**src/rtl/sweep_limit_guard_if.sv**
```systemverilog
// Handshake bundle between the servo sweep FSMs and the limit guard:
// per-channel enable/limit in, continue/done/timeout flags out.
interface sweep_limit_guard_if #(
    parameter int N_CH = 2
);
    logic [N_CH-1:0] en;
    logic [N_CH-1:0] limit;
    logic            clr_tmo;
    logic [N_CH-1:0] cont;
    logic [N_CH-1:0] done;
    logic [N_CH-1:0] tmo;

    modport master (output en, limit, clr_tmo, input cont, done, tmo);
    modport slave  (input en, limit, clr_tmo, output cont, done, tmo);
endinterface

```
**src/rtl/sweep_limit_guard.sv**
```systemverilog
// Multi-channel sweep-continue guard: each channel keeps CONT high until a
// blanked, glitch-qualified limit is accepted or the sweep times out.
module sweep_limit_guard_ch #(
    parameter int CNT_W     = 5,
    parameter int BLANK     = 8,
    parameter int HOLD      = 4,
    parameter int TIMEOUT_W = 16,
    parameter int TIMEOUT   = 50000
) (
    input  logic clk_i,
    input  logic rst_i,
    input  logic en_i,
    input  logic limit_i,
    input  logic clr_tmo_i,
    output logic cont_o,
    output logic done_o,
    output logic tmo_o
);
    typedef enum logic [1:0] {IDLE, BLANKING, QUAL, STOP} state_e;

    localparam logic [CNT_W-1:0]     BLANK_LAST = CNT_W'((BLANK > 0) ? BLANK - 1 : 0);
    localparam logic [CNT_W-1:0]     HOLD_LAST  = CNT_W'(HOLD - 1);
    localparam logic [TIMEOUT_W-1:0] TMO_LAST   = TIMEOUT_W'((TIMEOUT > 0) ? TIMEOUT - 1 : 0);

    state_e               state_q, state_d;
    logic [CNT_W-1:0]     blank_q, blank_d;
    logic [CNT_W-1:0]     hold_q, hold_d;
    logic [TIMEOUT_W-1:0] tcnt_q, tcnt_d;
    logic                 cont_q, cont_d;
    logic                 done_q, done_d;
    logic                 tmo_q, tmo_d;
    logic                 tmo_hit;
    logic                 accept;

    always_ff @(posedge clk_i) begin
        if (rst_i) begin
            state_q <= IDLE;
            blank_q <= '0;
            hold_q  <= '0;
            tcnt_q  <= '0;
            cont_q  <= 1'b0;
            done_q  <= 1'b0;
            tmo_q   <= 1'b0;
        end else begin
            state_q <= state_d;
            blank_q <= blank_d;
            hold_q  <= hold_d;
            tcnt_q  <= tcnt_d;
            cont_q  <= cont_d;
            done_q  <= done_d;
            tmo_q   <= tmo_d;
        end
    end

    always_comb begin
        state_d = state_q;
        blank_d = blank_q;
        hold_d  = hold_q;
        tcnt_d  = tcnt_q;
        cont_d  = cont_q;
        done_d  = 1'b0;
        tmo_d   = clr_tmo_i ? 1'b0 : tmo_q;
        tmo_hit = (TIMEOUT > 0) && (tcnt_q == TMO_LAST);
        accept  = 1'b0;

        if (!en_i) begin
            state_d = IDLE;
            blank_d = '0;
            hold_d  = '0;
            tcnt_d  = '0;
            cont_d  = 1'b0;
        end else begin
            case (state_q)
                IDLE: begin
                    state_d = (BLANK > 0) ? BLANKING : QUAL;
                    blank_d = '0;
                    hold_d  = '0;
                    tcnt_d  = '0;
                    cont_d  = 1'b1;
                end
                BLANKING: begin
                    tcnt_d  = tcnt_q + 1'b1;
                    blank_d = blank_q + 1'b1;
                    if (blank_q == BLANK_LAST) begin
                        state_d = QUAL;
                        blank_d = '0;
                        hold_d  = '0;
                    end
                end
                QUAL: begin
                    tcnt_d = tcnt_q + 1'b1;
                    if (limit_i) begin
                        if (hold_q == HOLD_LAST) accept = 1'b1;
                        else                     hold_d = hold_q + 1'b1;
                    end else begin
                        hold_d = '0;
                    end
                end
                STOP:    cont_d  = 1'b0;
                default: state_d = IDLE;
            endcase

            // Acceptance beats a timeout landing on the same edge.
            if (accept) begin
                state_d = STOP;
                cont_d  = 1'b0;
                done_d  = 1'b1;
            end else if (tmo_hit && (state_q == BLANKING || state_q == QUAL)) begin
                state_d = STOP;
                tcnt_d  = tcnt_q;
                cont_d  = 1'b0;
                tmo_d   = 1'b1;
            end
        end
    end

    assign cont_o = cont_q;
    assign done_o = done_q;
    assign tmo_o  = tmo_q;
endmodule

module sweep_limit_guard #(
    parameter int N_CH      = 2,
    parameter int CNT_W     = 5,
    parameter int BLANK     = 8,
    parameter int HOLD      = 4,
    parameter int TIMEOUT_W = 16,
    parameter int TIMEOUT   = 50000
) (
    input logic           clk_i,
    input logic           rst_i,
    sweep_limit_guard_if.slave bus
);
    logic [N_CH-1:0] cont_w, done_w, tmo_w;

    for (genvar g = 0; g < N_CH; g++) begin : g_ch
        sweep_limit_guard_ch #(
            .CNT_W(CNT_W), .BLANK(BLANK), .HOLD(HOLD),
            .TIMEOUT_W(TIMEOUT_W), .TIMEOUT(TIMEOUT)
        ) u_ch (
            .clk_i    (clk_i),
            .rst_i    (rst_i),
            .en_i     (bus.en[g]),
            .limit_i  (bus.limit[g]),
            .clr_tmo_i(bus.clr_tmo),
            .cont_o   (cont_w[g]),
            .done_o   (done_w[g]),
            .tmo_o    (tmo_w[g])
        );
    end

    assign bus.cont = cont_w;
    assign bus.done = done_w;
    assign bus.tmo  = tmo_w;
endmodule

```
**src/flat_wrapper.sv**
```systemverilog
// flat-port wrapper written by rule: the top's interface ports become plain ports
module sweep_limit_guard_flat 
#(
    parameter int N_CH      = 2,
    parameter int CNT_W     = 5,
    parameter int BLANK     = 8,
    parameter int HOLD      = 4,
    parameter int TIMEOUT_W = 16,
    parameter int TIMEOUT   = 50000
)
  (clk_i, rst_i, bus_en, bus_limit, bus_clr_tmo, bus_cont, bus_done, bus_tmo);
  sweep_limit_guard_if #(.N_CH(N_CH)) bus_i ();
  input logic clk_i;
  input logic rst_i;
  input wire logic [$bits(bus_i.en)-1:0] bus_en;
  input wire logic [$bits(bus_i.limit)-1:0] bus_limit;
  input wire logic [$bits(bus_i.clr_tmo)-1:0] bus_clr_tmo;
  output wire logic [$bits(bus_i.cont)-1:0] bus_cont;
  output wire logic [$bits(bus_i.done)-1:0] bus_done;
  output wire logic [$bits(bus_i.tmo)-1:0] bus_tmo;
  assign bus_i.en = bus_en;
  assign bus_i.limit = bus_limit;
  assign bus_i.clr_tmo = bus_clr_tmo;
  assign bus_cont = bus_i.cont;
  assign bus_done = bus_i.done;
  assign bus_tmo = bus_i.tmo;
  sweep_limit_guard #(.N_CH(N_CH), .CNT_W(CNT_W), .BLANK(BLANK), .HOLD(HOLD), .TIMEOUT_W(TIMEOUT_W), .TIMEOUT(TIMEOUT)) u_core (.clk_i(clk_i), .rst_i(rst_i), .bus(bus_i));
endmodule
```
**config.mk**
```make
export PLATFORM = asap7
export DESIGN_NAME = sweep_limit_guard_flat
export DESIGN_NICKNAME = d
export VERILOG_FILES = /design/src/rtl/sweep_limit_guard_if.sv /design/src/rtl/sweep_limit_guard.sv /design/src/flat_wrapper.sv
export SDC_FILE = /design/constraint.sdc
export NUM_CORES = 1
export LEC_CHECK = 0
export ABC_AREA = 1
export BUFFER_PORTS_ARGS = -buffer_cell BUFx4_ASAP7_75t_R
export CORE_UTILIZATION = 65
export CORNER = BC
export DETAILED_ROUTE_END_ITERATION = 6
export HOLD_SLACK_MARGIN = 6.0
export PLACE_DENSITY = 0.85
export SLEW_MARGIN = 20
export SYNTH_ARGS = -nofsm -noshare
export SYNTH_HDL_FRONTEND = slang
export SYNTH_SLANG_ARGS = --single-unit
```
**constraint.sdc**
```tcl
# times in ps, capacitances in fF
create_clock -name clk_i -period 500 [get_ports clk_i]
set_input_delay 100 -clock clk_i [delete_from_list [all_inputs] [get_ports clk_i]]
set_output_delay 100 -clock clk_i [all_outputs]
set_load 5 [all_outputs]
```
; ---- After elaboration in Yosys (flattened, before gate mapping)
; Index checks and enable logic that the tools add are counted.
[op_classes]
n_mux = 46
bitwise = 2
addsub = 6
reduce_logical = 24
n_eq_ne = 20
[ops]
columns = op, n
row1 = 16-bit two-way mux, 4
row2 = 16-bit case mux with 2 select lines, 2
row3 = 5-bit two-way mux, 8
row4 = 16-bit by 1-bit adder with 16-bit output (second input constant), 2
row5 = 16-bit == test (second input constant), 2
row6 = 5-bit case mux with 3 select lines, 2
row7 = 5-bit by 1-bit adder with 5-bit output (second input constant), 4
row8 = 5-bit case mux with 2 select lines, 2
row9 = 1-bit two-way mux, 18
row10 = 2-bit two-way mux, 6
row11 = 5-bit by 2-bit == test with 1-bit output (second input constant), 2
row12 = 5-bit by 3-bit == test with 1-bit output (second input constant), 2
row13 = 2-bit == test (second input constant), 4
row14 = 2-bit != test (second input constant), 4
row15 = 4-bit by 3-bit != test with 1-bit output (second input constant), 2
row16 = 2-bit case mux with 2 select lines, 2
row17 = 2-bit nonzero test, 4
row18 = 4-bit nonzero test, 2
row19 = 2-bit OR reduction, 4
row20 = 4-bit OR reduction, 2
row21 = 3-bit != test (second input constant), 2
row22 = 3-bit AND reduction, 2
row23 = 3-bit nonzero test, 2
row24 = 2-bit by 1-bit == test with 1-bit output (second input constant), 2
row25 = 6 further kinds, 12
[totals]
inputBits = 7
wordCells = 112
output_inout_bits = 6
register_bits = 62

; ---- Longest topological paths before layout
; Gate-level depths: netlist of run 1.
[logic_depth]
word_depth = 7
ltp_mapped = 11
mapped_depth_nobuf = 9

; ---- By module
; Synthesis of run 1 repeated with hierarchy kept, for this count alone.
[hier_totals]
hier_cells = 560
hier_area_um2 = 65.056
[by_module_without_submodules]
columns = module, instances, cells_each, area_each_um2, seq_area_each_um2
row1 = sweep_limit_guard_ch (u_core.g_ch[1].u_ch), 1, 287, 32.601, 9.040
row2 = sweep_limit_guard_ch (u_core.g_ch[0].u_ch), 1, 273, 32.455, 9.040

; ---- Worst setup path before layout of run 1
; OpenSTA, ideal clock, no wires.
[synth_timing]
path_type = input to register
from = input port bus_limit[1]
to = register u_core.g_ch[1].u_ch.tcnt_q[6]
t_required_ps = 487.5
path_slack_ps = 265.9
path_buffers = 1
arrival_ps = 221.7
path_stages = 8
setup_ps = 12.5
cell_sequence = AND3x4 -> NAND3x2 -> INVx2 -> NOR3x2 -> NOR2x2 -> BUFx6f -> NAND2x1 -> AOI21x1
[synth_between]
elab_chain_len = 4
elab_cells_between_ends = 5
cone_classes = eq/ne: 1 / mux: 4
[synth_lines]
columns = item, line
row1 = from (decl), flat_wrapper.sv:16  ; input wire logic [$bits(bus_i.limit)-1:0] bus_limit;
row2 = 1-bit two-way mux *, sweep_limit_guard.sv:92  ; if (limit_i) begin
row3 = 1-bit two-way mux *, sweep_limit_guard.sv:73  ; case (state_q)
row4 = 1-bit two-way mux *, sweep_limit_guard.sv:66  ; if (!en_i) begin
row5 = 2-bit != test (no line) or 16-bit two-way mux (tied branches), -
row6 = to (signal assigned), sweep_limit_guard.sv:48  ; tcnt_q <= tcnt_d;
row7 = to (decl), sweep_limit_guard.sv:28  ; logic [TIMEOUT_W-1:0] tcnt_q, tcnt_d;
; Mark *: on every way between the ends. The rest lies on a longest branch, timed or not. The select of a mux whose other input is x is not followed.
; A chain may end at the register's enable or synchronous reset.

; ---- Worst setup path in the final report of run 1
[layout_timing]
from = register u_core.g_ch[1].u_ch.state_q[1]
to = register u_core.g_ch[1].u_ch.tcnt_q[5]
[layout_between]
elab_chain_len = 5
elab_cells_between_ends = 12
cone_classes = eq/ne: 3 / mux: 5 / reduce/logical: 4
[layout_lines]
columns = item, line
row1 = from (decl), sweep_limit_guard.sv:25  ; state_e state_q, state_d;
row2 = from (signal assigned), sweep_limit_guard.sv:45  ; state_q <= state_d;
row3 = 2-bit by 1-bit == test with 1-bit output or 2-bit == test (tied branches), "sweep_limit_guard.sv:73, sweep_limit_guard.sv:108"
row4 = 2-bit OR reduction (no line), -
row5 = 16-bit case mux with 2 select lines, sweep_limit_guard.sv:73
row6 = 16-bit two-way mux, sweep_limit_guard.sv:108  ; end else if (tmo_hit && (state_q == BLANKING || state_q == QUAL)) begin
row7 = 16-bit two-way mux, sweep_limit_guard.sv:104  ; if (accept) begin
; Several ways; a longest one is shown, not always the timed one. The select of a mux whose other input is x is not followed.

==> run_results.csv, run 1 <==
group,metric,value,unit
clocking,cts.repair.resized,0,
clocking,clockRootBuffer,"BUFx2",
die,die_w,11.6,um
sta,relSlewSlack,0.582,
clocking,clock_sinks,62,
place,post-place-cells,577,
worst_setup_path,r2r_start,"u_core.g_ch[1].u_ch.state_q[1]",
logic_synthesis,synth_top_area_share,0.303,
status,status,"finished, final reports clean",
route,final_antenna_net_count,0,
logic_synthesis,synth_common_cells,"93 x NOR2x1, 70 x INVx1, 67 x NAND2x1",
cells_and_area,drive_gt1_frac,0.214,
route,dr.pass1.iters,3,
logic_synthesis,synth.area.top_cells,"DFFHQNx1 30%, NOR2x1 14%, NAND2x1 9.8%",
place,gp_congestion,0.530,
clocking,cts_tree,"done",
worst_setup_path,worstPathRequired,533,ps
die,die_h,11.6,um
worst_setup_path,cp-end-kind,"flop",
route,via_per_inst,6.56,
worst_setup_path,crit_arrival,310,ps
clocking,cts_setup_buffers,0,
global_routing,grt_util_all_layers,0.0878,
logic_synthesis,synth.cell_area,59.6,um2
die,dieArea,134,um2
cells_and_area,fin_cells,593,
logic_synthesis,syn_inst,513,
place,dpl-instance-area,61.3,um2
die,initial_utilization,0.663,
cells_and_area,postLayoutCoreUtil,0.699,
sta,rsz0062_at_grt,"no",
global_routing,overflow,0,
sta,hold_violations,0,
flow_run,cap_violations,0,
logic_synthesis,yosys.area.top_type,"DFFHQNx1",
global_routing,grt_pass1_wl,1.58,mm
worst_setup_path,cpPeakStageDelay,61,ps
worst_setup_path,crit_path_top_delay_cell,"DFFHQNx1",
logic_synthesis,syn-num-nets,520,
power,peakVddDrop,1800,uV
clocking,clkLatencyLatePin,45,ps
worst_setup_path,crit_chain,"AND2x2 -> INVx2 -> NAND2x2 -> INVx2 -> NAND3x1 -> OAI21x1 -> NAND2x1 -> AOI21x1",
place,hpwlAfterDp,704,um
cells_and_area,layout-area-overhead-vs-synth,5.29,%
power,p_leak,37.9,nW
logic_synthesis,ys.flop_type,"DFFHQNx1",
worst_setup_path,r2r-end,"u_core.g_ch[1].u_ch.tcnt_q[5]",
global_routing,grt_max_degree,21,
worst_setup_path,reg2reg_depth,8,
logic_synthesis,yosys.cell_types.count,32,
power,p_total,0.342,mW
route,remaining_drc_errors,0,
sta,clock_skew,3.40,ps
worst_setup_path,cp_max_fo,16,
worst_setup_path,critPathCapture,"u_core.g_ch[1].u_ch.tcnt_q[5]",
logic_synthesis,synth-async-reset-ratio,0,
clocking,htree_levels,3,
worst_setup_path,crit_start,"u_core.g_ch[1].u_ch.state_q[1]",
worst_setup_path,crit_top_cell,"INVx2",
place,port-buffer-count,12,
sta,fin_crit,277,ps
logic_synthesis,ys_ff_latch,62,
cells_and_area,design_area,62.7,um2
sta,worst_slew_pin_slew,134,ps
logic_synthesis,synth_most_common_cell,"NOR2x1",
die,io_pins,13,
cells_and_area,final_nets,525,
route,wl_per_cell,1.57,um
clocking,cts_buffer_depth,2,
die,coreArea,89.8,um2
global_routing,grt_pass1_vias,3673,
worst_setup_path,r2r_slack,223,ps
hold_path,hp-class,"flop to flop",
clocking,hold_buffers,0,
cells_and_area,diodes,0,
sta,setup_viol,0,
route,routed_wl,930,um
sta,tns,0,ps
logic_synthesis,syn_avg_cell_area,0.116,um2
route,vias,3892,
clocking,path_clk_slew,23,ps
sta,slew_violations,0,
power,power_density,5450,nW/um2
worst_setup_path,start_kind,"flop",
clocking,numCtsBuffers,9,
sta,timing.final.crit_share,0.554,
die,row_count,35,
sta,max_clock_freq,3610,MHz
worst_setup_path,critPathKind,"flop to flop",
route,drtIter0Drc,72,
logic_synthesis,ys_seq_area_frac,0.303,
logic_synthesis,ys_warn_count,1,
==> how the worst min path moves through the flow <==
stage / from / endpoint / slack [ps] / cells past startpoint
2_1_floorplan: u_core.g_ch[0].u_ch.tmo_o / u_core.g_ch[0].u_ch.tmo_o / 42 / 2
3_3_place_gp: u_core.g_ch[0].u_ch.tmo_o / u_core.g_ch[0].u_ch.tmo_o / 45 / 2
3_5_place_dp: u_core.g_ch[0].u_ch.tmo_o / u_core.g_ch[0].u_ch.tmo_o / 44 / 2
4_1_cts: u_core.g_ch[0].u_ch.tmo_o / u_core.g_ch[0].u_ch.tmo_o / 45 / 2
5_1_grt: u_core.g_ch[0].u_ch.tmo_o / u_core.g_ch[0].u_ch.tmo_o / 48 / 2
6_report: u_core.g_ch[0].u_ch.tmo_o / u_core.g_ch[0].u_ch.tmo_o / 45 / 2
==> stage by stage <==
step	hold slack, ps	setup WS (ps)
2_1_floorplan	41.9	266
3_3_place_gp	45.3	216
3_5_place_dp	44.3	212
4_1_cts	45.2	231
5_1_grt	48.0	219
6_report	45.3	223
==> worst max-delay path: cells and delay by family, from the launching register on <==
family | cells | cell delay [ps]
buffers and inverters | 2 | 34
AO/OA/AOI/OAI | 2 | 70
flip-flops | 1 | 61
AND/OR/NAND/NOR | 4 | 88
==> routing by layer <==
layer	GRT usage	wire [um]
M2	0.207	392
M3	0.181	465
M4	0.0161	57
M5	0.0225	14
M6	0	0
M7	0	0
==> flip-flops by register name, indices dropped and copies added, names as in the netlist <==
name / cells
u_core.g_ch.u_ch.tcnt_q: 32
u_core.g_ch.u_ch.blank_q: 10
u_core.g_ch.u_ch.hold_q: 10
u_core.g_ch.u_ch.state_q: 4
u_core.g_ch.u_ch.cont_o: 2
u_core.g_ch.u_ch.done_o: 2
u_core.g_ch.u_ch.tmo_o: 2
==> report_power, final <==
group          switching (mW)  leakage [nW]  total [mW]  internal, mW
sequential            0.00172          10.2       0.189         0.187
clock                  0.0701          1.02       0.126        0.0562
combinational          0.0184          26.7      0.0269       0.00843
total                  0.0902          37.9       0.342         0.252
==> cell type report <==
| cell class | count | area [um2] |
|---|---|---|
| Clock inverter | 2 | 0.146 |
| Sequential cell | 62 | 18.1 |
| Tap cell | 70 | 2.04 |
| Multi-Input combinational cell | 354 | 36.3 |
| Timing Repair Buffer | 13 | 1.31 |
| Inverter | 78 | 3.54 |
| Clock buffer | 14 | 1.31 |
| Fill cell | 492 | 27.1 |
==> logic make-up after synthesis <==
logic type             after synthesis  synth area share
XOR/XNOR                            12            0.0323
flip-flops                          62             0.303
AND/OR/NAND/NOR                    235             0.379
buffers and inverters               97            0.0874
AO/OA/AOI/OAI                      107             0.198
==> cell usage in the layout, fill, tap and decap left out, types with 4 or more instances in the layout <==
cell      instances
DFFHQNx1         62
BUFx2            10
OAI21x1          20
AND3x1           18
AOI21x1          34
AND2x2           22
XOR2x2           11
INVx2             7
INVx1            70
NAND2x1          67
AO32x1            4
AO21x1           18
NAND2x2           6
NOR2x1           93
OA21x2           24
BUFx4            12
NAND3x1           8
NOR3x1            4
Power figures use the tool's default switching activity.
==> inputs of run 2 (changes only) <==
--- a/config.mk
+++ b/config.mk
@@ -5,13 +5,13 @@
 export SDC_FILE = /design/constraint.sdc
 export NUM_CORES = 1
 export LEC_CHECK = 0
-export ABC_AREA = 1
+export ABC_AREA = 0
 export BUFFER_PORTS_ARGS = -buffer_cell BUFx4_ASAP7_75t_R
-export CORE_UTILIZATION = 65
+export CORE_UTILIZATION = 62
 export CORNER = BC
 export DETAILED_ROUTE_END_ITERATION = 6
 export HOLD_SLACK_MARGIN = 6.0
-export PLACE_DENSITY = 0.85
+export PLACE_DENSITY = 0.82
 export SLEW_MARGIN = 20
 export SYNTH_ARGS = -nofsm -noshare
 export SYNTH_HDL_FRONTEND = slang
==> constraint.sdc (replaced) <==
# times in ps, capacitances in fF
create_clock -name clk_i -period 280 [get_ports clk_i]
set_input_delay 56 -clock clk_i [delete_from_list [all_inputs] [get_ports clk_i]]
set_output_delay 56 -clock clk_i [all_outputs]
set_load 5 [all_outputs]
==> run_results.csv, run 2 <==
group,metric,value,unit
clocking,htree_levels,3,
cells_and_area,largest_register_ffs,32,
place,gp_congestion,0.513,
flow_run,cap_violations,0,
die,die_h,10.9,um
die,coreArea,76.0,um2
logic_synthesis,synth_most_common_cell,"DFFHQNx1",
logic_synthesis,ys_seq_area_frac,0.372,
logic_synthesis,synth_top_area_share,0.372,
status,status,"finished, final reports clean",
die,die_w,10.9,um
logic_synthesis,yosys.cell_types.count,33,
place,port-buffer-count,12,
sta,timing.final.crit_share,0.828,
worst_setup_path,crit_start,"u_core.g_ch[1].u_ch.tcnt_q[0]",
worst_setup_path,cp-end-kind,"flop",
clocking,clock_sinks,62,
clocking,cts.repair.resized,0,
clocking,path_clk_slew,26,ps
clocking,cts_tree,"done",
logic_synthesis,yosys.area.top_type,"DFFHQNx1",
logic_synthesis,ys.flop_type,"DFFHQNx1",
global_routing,grt_pass1_vias,3235,
sta,clock_skew,4.89,ps
die,io_pins,13,
cells_and_area,layout_common_cells,"62 x DFFHQNx1, 54 x INVx1, 33 x AND3x1, 24 x AO21x1",
cells_and_area,postLayoutCoreUtil,0.689,
logic_synthesis,syn_avg_cell_area,0.122,um2
power,p_total,0.665,mW
route,via_per_inst,7.29,
logic_synthesis,ys_warn_count,1,
logic_synthesis,synthSimpleGateAreaFrac,0.312,
sta,tns,0,ps
global_routing,overflow,0,
cells_and_area,final_common_cell,"DFFHQNx1",
global_routing,grt_max_degree,19,
logic_synthesis,synth_comb_area_leader,"simple AND/OR/NAND/NOR gates",
sta,hold_violations,0,
sta,max_clock_freq,4310,MHz
clocking,hold_buffers,0,
cells_and_area,largest_registers,"u_core.g_ch.u_ch.tcnt_q: 32 flops, u_core.g_ch.u_ch.blank_q: 10 flops, u_core.g_ch.u_ch.hold_q: 10 flops",
route,final_antenna_net_count,0,
logic_synthesis,ys_ff_latch,62,
clocking,clockRootBuffer,"BUFx2",
power,p_leak,33.1,nW
die,initial_utilization,0.639,
logic_synthesis,synth_xor_area_frac,0.0234,
clocking,clkLatencyLatePin,48,ps
route,routed_wl,786,um
worst_setup_path,crit_arrival,273,ps
global_routing,grt_pass1_wl,1.35,mm
place,hpwlAfterDp,566,um
global_routing,grt_util_all_layers,0.0846,
cells_and_area,drive_gt1_frac,0.248,
cells_and_area,final_nets,414,
logic_synthesis,synth_common_cells,"62 x DFFHQNx1, 54 x INVx1, 33 x AND3x1",
route,remaining_drc_errors,0,
logic_synthesis,synth.cell_area,48.6,um2
worst_setup_path,cp_max_fo,6,
cells_and_area,layout-area-overhead-vs-synth,7.80,%
clocking,cts_buffer_depth,2,
route,wl_per_cell,1.65,um
route,vias,3471,
logic_synthesis,syn_inst,400,
sta,setup_viol,0,
sta,relSlewSlack,0.777,
sta,rsz0062_at_grt,"no",
clocking,numCtsBuffers,9,
die,row_count,32,
worst_setup_path,worstPathRequired,321,ps
logic_synthesis,synth_compound_area_frac,0.200,
cells_and_area,diodes,0,
logic_synthesis,syn-num-nets,407,
logic_synthesis,synth-async-reset-ratio,0,
route,dr.pass1.iters,4,
sta,fin_crit,232,ps
logic_synthesis,synthAdderAreaFrac,0.00810,
worst_setup_path,start_kind,"flop",
sta,worst_slew_pin_slew,71.2,ps
worst_setup_path,critPathKind,"flop to flop",
power,power_density,12700,nW/um2
die,dieArea,118,um2
cells_and_area,top_register,"u_core.g_ch.u_ch.tcnt_q",
route,drtIter0Drc,135,
sta,slew_violations,0,
logic_synthesis,synth.area.top_cells,"DFFHQNx1 37%, AND3x1 5.9%, INVx1 4.9%",
clocking,cts_setup_buffers,0,
hold_path,hp-class,"primary input to flop",
power,peakVddDrop,4140,uV
hold_path,worstHoldStart,"bus_en[1]",
worst_setup_path,r2r_start,"u_core.g_ch[1].u_ch.tcnt_q[0]",
## run 2: cell count changes in the layout (fill, tap and decap cells not counted), moves of 15 or more
| cell | delta |
|---|---|
| INVx1 | -16 |
| AOI21x1 | -27 |
| NAND2x1 | -46 |
| AND3x1 | +15 |
| OR3x1 | +19 |
| NOR2x1 | -74 |
## run 2: layer usage
metal	share of wire	vias to the layer above	track usage	wire length (um)
M3	0.52	169	0.175	409
M7	0	-	0	0
M2	0.38	1854	0.184	296
M1	-	1423	-	-
M4	0.075	25	0.0237	59
M5	0.025	0	0.0278	20
M6	0	0	0	0
## run 2: critical path: stages, from the launching register on
cell and delay (ps):
DFFHQNx1 55, OR4x1 41, OR4x1 32, OR5x1 42, OR3x1 29, XNOR2x1 12, AND2x4 15
## run 2: metrics by stage
step / hold WS [ps] / std cells / worst slack, ps / cell area, um2
finish: 29.8 / 476 / 48.2 / 52.4
CTS: 28.0 / 476 / 48.1 / 52.4
detailed placement: 40.8 / 460 / 45.2 / 50.5
floorplan: 39.2 / 400 / 57.0 / 48.6
global route: 26.5 / 476 / 43.6 / 52.4
global placement: 41.0 / 460 / 48.1 / 50.5
## run 2: cells by family after synthesis
logic type / after synthesis
AO/OA/AOI/OAI: 90
XOR/XNOR: 7
adder cells (fa/ha/maj): 3
buffers and inverters: 76
flip-flops: 62
AND/OR/NAND/NOR: 162
## run 2: final timing paths
path	end	slack, ps	cells past startpoint
worst max register to register	u_core.g_ch[1].u_ch.tcnt_q[15]	48	6
worst max-delay path	u_core.g_ch[1].u_ch.tcnt_q[15]	48	6
worst min register to register	u_core.g_ch[0].u_ch.tcnt_q[15]	42	1
worst min-delay path	u_core.g_ch[1].u_ch.state_q[0]	30	3
## run 2: layout make-up
type	count	area [um2]
clock buffers	11	1.53
clock inverters	5	0.423
fillers	393	23.6
inverters	55	2.42
multi-input cells	262	26.4
flip-flops and latches	62	18.1
well taps	64	1.87
repair buffers	17	1.66
## run 2: power breakdown
| group | total, mW | internal, mW | switching [mW] | leakage, nW |
|---|---|---|---|---|
| clock network | 0.291 | 0.149 | 0.141 | 1.61 |
| logic | 0.0378 | 0.0163 | 0.0215 | 21.3 |
| registers | 0.337 | 0.334 | 0.00314 | 10.2 |
==> inputs of run 3 (changes only) <==
==> constraint.sdc (replaced) <==
# times in ps, capacitances in fF
create_clock -name clk_i -period 230 [get_ports clk_i]
set_input_delay 46 -clock clk_i [delete_from_list [all_inputs] [get_ports clk_i]]
set_output_delay 46 -clock clk_i [all_outputs]
set_load 5 [all_outputs]
==> run_results.csv, run 3 (synthesized netlist as in run 2, its figures left out) <==
group,metric,value,unit
cells_and_area,final_nets,441,
die,die_h,10.9,um
sta,hold_violations,0,
global_routing,grt_pass1_vias,3357,
cells_and_area,postLayoutCoreUtil,0.721,
flow_run,cap_violations,0,
clocking,cts_tree,"done",
die,initial_utilization,0.639,
worst_setup_path,r2r_start,"u_core.g_ch[0].u_ch.tcnt_q[8]",
status,status,"finished, final reports clean",
worst_setup_path,crit_path_top_delay_cell,"DFFHQNx1",
clocking,cts.repair.resized,0,
route,dr.pass1.iters,4,
cells_and_area,layout_common_cells,"62 x DFFHQNx1, 54 x INVx1, 33 x AND3x1, 32 x BUFx3, 24 x AO21x1",
global_routing,grt_util_all_layers,0.0864,
hold_path,worstHoldStart,"bus_clr_tmo",
clocking,cts_setup_buffers,0,
worst_setup_path,crit_start,"u_core.g_ch[0].u_ch.tcnt_q[8]",
clocking,numCtsBuffers,9,
route,remaining_drc_errors,0,
clocking,htree_levels,3,
sta,clock_skew,4.12,ps
worst_setup_path,start_kind,"flop",
worst_setup_path,cpPeakStageDelay,53,ps
sta,timing.final.crit_share,0.959,
route,via_per_inst,7.08,
power,power_density,15000,nW/um2
worst_setup_path,crit_chain,"NOR3x1 -> AND5x1 -> OA211x2 -> NOR3x1 -> BUFx3 -> AND3x1 -> AO21x1",
worst_setup_path,cp-end-kind,"flop",
clocking,clkLatencyLatePin,45,ps
die,coreArea,76.0,um2
sta,rsz0062_at_grt,"no",
cells_and_area,diodes,0,
sta,tns,0,ps
clocking,clock_sinks,62,
worst_setup_path,cp_max_fo,14,
worst_setup_path,crit_top_cell,"NOR3x1",
worst_setup_path,cp.depth,7,
worst_setup_path,reg2reg_depth,7,
die,io_pins,13,
route,routed_wl,818,um
sta,fin_crit,220,ps
hold_path,hp-class,"primary input to flop",
die,dieArea,118,um2
place,place_ws,9.70,ps
global_routing,overflow,0,
clocking,hold_buffers,0,
cells_and_area,largest_registers,"u_core.g_ch.u_ch.tcnt_q: 32 flops, u_core.g_ch.u_ch.blank_q: 10 flops, u_core.g_ch.u_ch.hold_q: 10 flops",
die,row_count,32,
route,vias,3553,
die,die_w,10.9,um
sta,max_clock_freq,4540,MHz
clocking,clockRootBuffer,"BUFx2",
worst_setup_path,critPathKind,"flop to flop",
cells_and_area,final_common_cell,"DFFHQNx1",
route,wl_per_cell,1.63,um
global_routing,grt_max_degree,19,
place,port-buffer-count,12,
power,peakVddDrop,5240,uV
cells_and_area,drive_gt1_frac,0.292,
sta,slew_violations,0,
worst_setup_path,critPathTopFamily,"simple AND/OR/NAND/NOR gates",
worst_setup_path,crit_buf_inv,1,
clocking,cts_buffer_depth,2,
cells_and_area,largest_register_ffs,32,
place,dpl-instance-area,52.8,um2
sta,worst_slew_pin_slew,65.6,ps
place,gp_congestion,0.555,
worst_setup_path,worstPathRequired,266,ps
power,p_leak,36.8,nW
clocking,path_clk_slew,23,ps
worst_setup_path,r2r_slack,10,ps
cells_and_area,layout-area-overhead-vs-synth,12.8,%
global_routing,grt_pass1_wl,1.39,mm
place,hpwlAfterDp,609,um
sta,setup_slack,9.54,ps
route,final_antenna_net_count,0,
cells_and_area,design_area,54.9,um2
sta,relSlewSlack,0.795,
worst_setup_path,crit_arrival,257,ps
hold_path,hold-path-endpoint,"u_core.g_ch[0].u_ch.tmo_o",
route,drtIter0Drc,90,
worst_setup_path,r2r-end,"u_core.g_ch[0].u_ch.tcnt_q[15]",
hold_path,hold_depth,3,
sta,setup_viol,0,
cells_and_area,top_register,"u_core.g_ch.u_ch.tcnt_q",
==> run 3: cell count changes in the layout (fill, tap and decap cells not counted), sizes merged <==
cell | previous run | this run
BUF | 28 | 59
INV | 60 | 55
==> run 3: cell type report <==
type	instances	area, um2
Multi-Input combinational cell	262	26.4
Fill cell	398	21.2
Sequential cell	62	18.1
Timing Repair Buffer	44	4.02
Inverter	55	2.42
Clock buffer	15	2.03
Tap cell	64	1.87
==> run 3: layer usage <==
metal  wire length [um]  share of wire  track usage  vias up
M1                    -              -            -     1476
M2                  312           0.38        0.180     1915
M3                  439           0.54        0.190      142
M4                   46          0.056       0.0184       20
M5                   18          0.022       0.0274        0
M6                    0              0            0        0
M7                    0              0            0        -
==> run 3: worst max path at each step <==
stage	endpoint	slack [ps]
floorplan	u_core.g_ch[1].u_ch.tcnt_q[15]	7
global placement	u_core.g_ch[0].u_ch.tcnt_q[15]	11
detailed placement	u_core.g_ch[0].u_ch.tcnt_q[15]	10
CTS	u_core.g_ch[1].u_ch.tcnt_q[15]	13
global route	u_core.g_ch[0].u_ch.tcnt_q[13]	5
finish	u_core.g_ch[0].u_ch.tcnt_q[15]	10
==> run 3: metrics by stage <==
stage / hold slack (ps) / instances / power, mW
floorplan: 39.2 / 400 / 0.466
global placement: 41.4 / 487 / 0.474
detailed placement: 41.2 / 487 / 0.475
CTS: 20.4 / 502 / 0.826
global route: 18.1 / 502 / 0.841
finish: 21.1 / 502 / 0.825
==> run 3: where the power goes <==
group	switching, mW	internal [mW]
Clock	0.150	0.218
Combinational	0.0278	0.0217
Sequential	0.00262	0.406
Total	0.180	0.645
==> run 3: worst reg2reg max path, delay by kind of cell, from the launching register on <==
kind                   cells  stage delay [ps]
AOI/OAI and AO/OA          2               46
DFF                        1               53
and+or+nand+nor            4               90
buffers and inverters      1               24
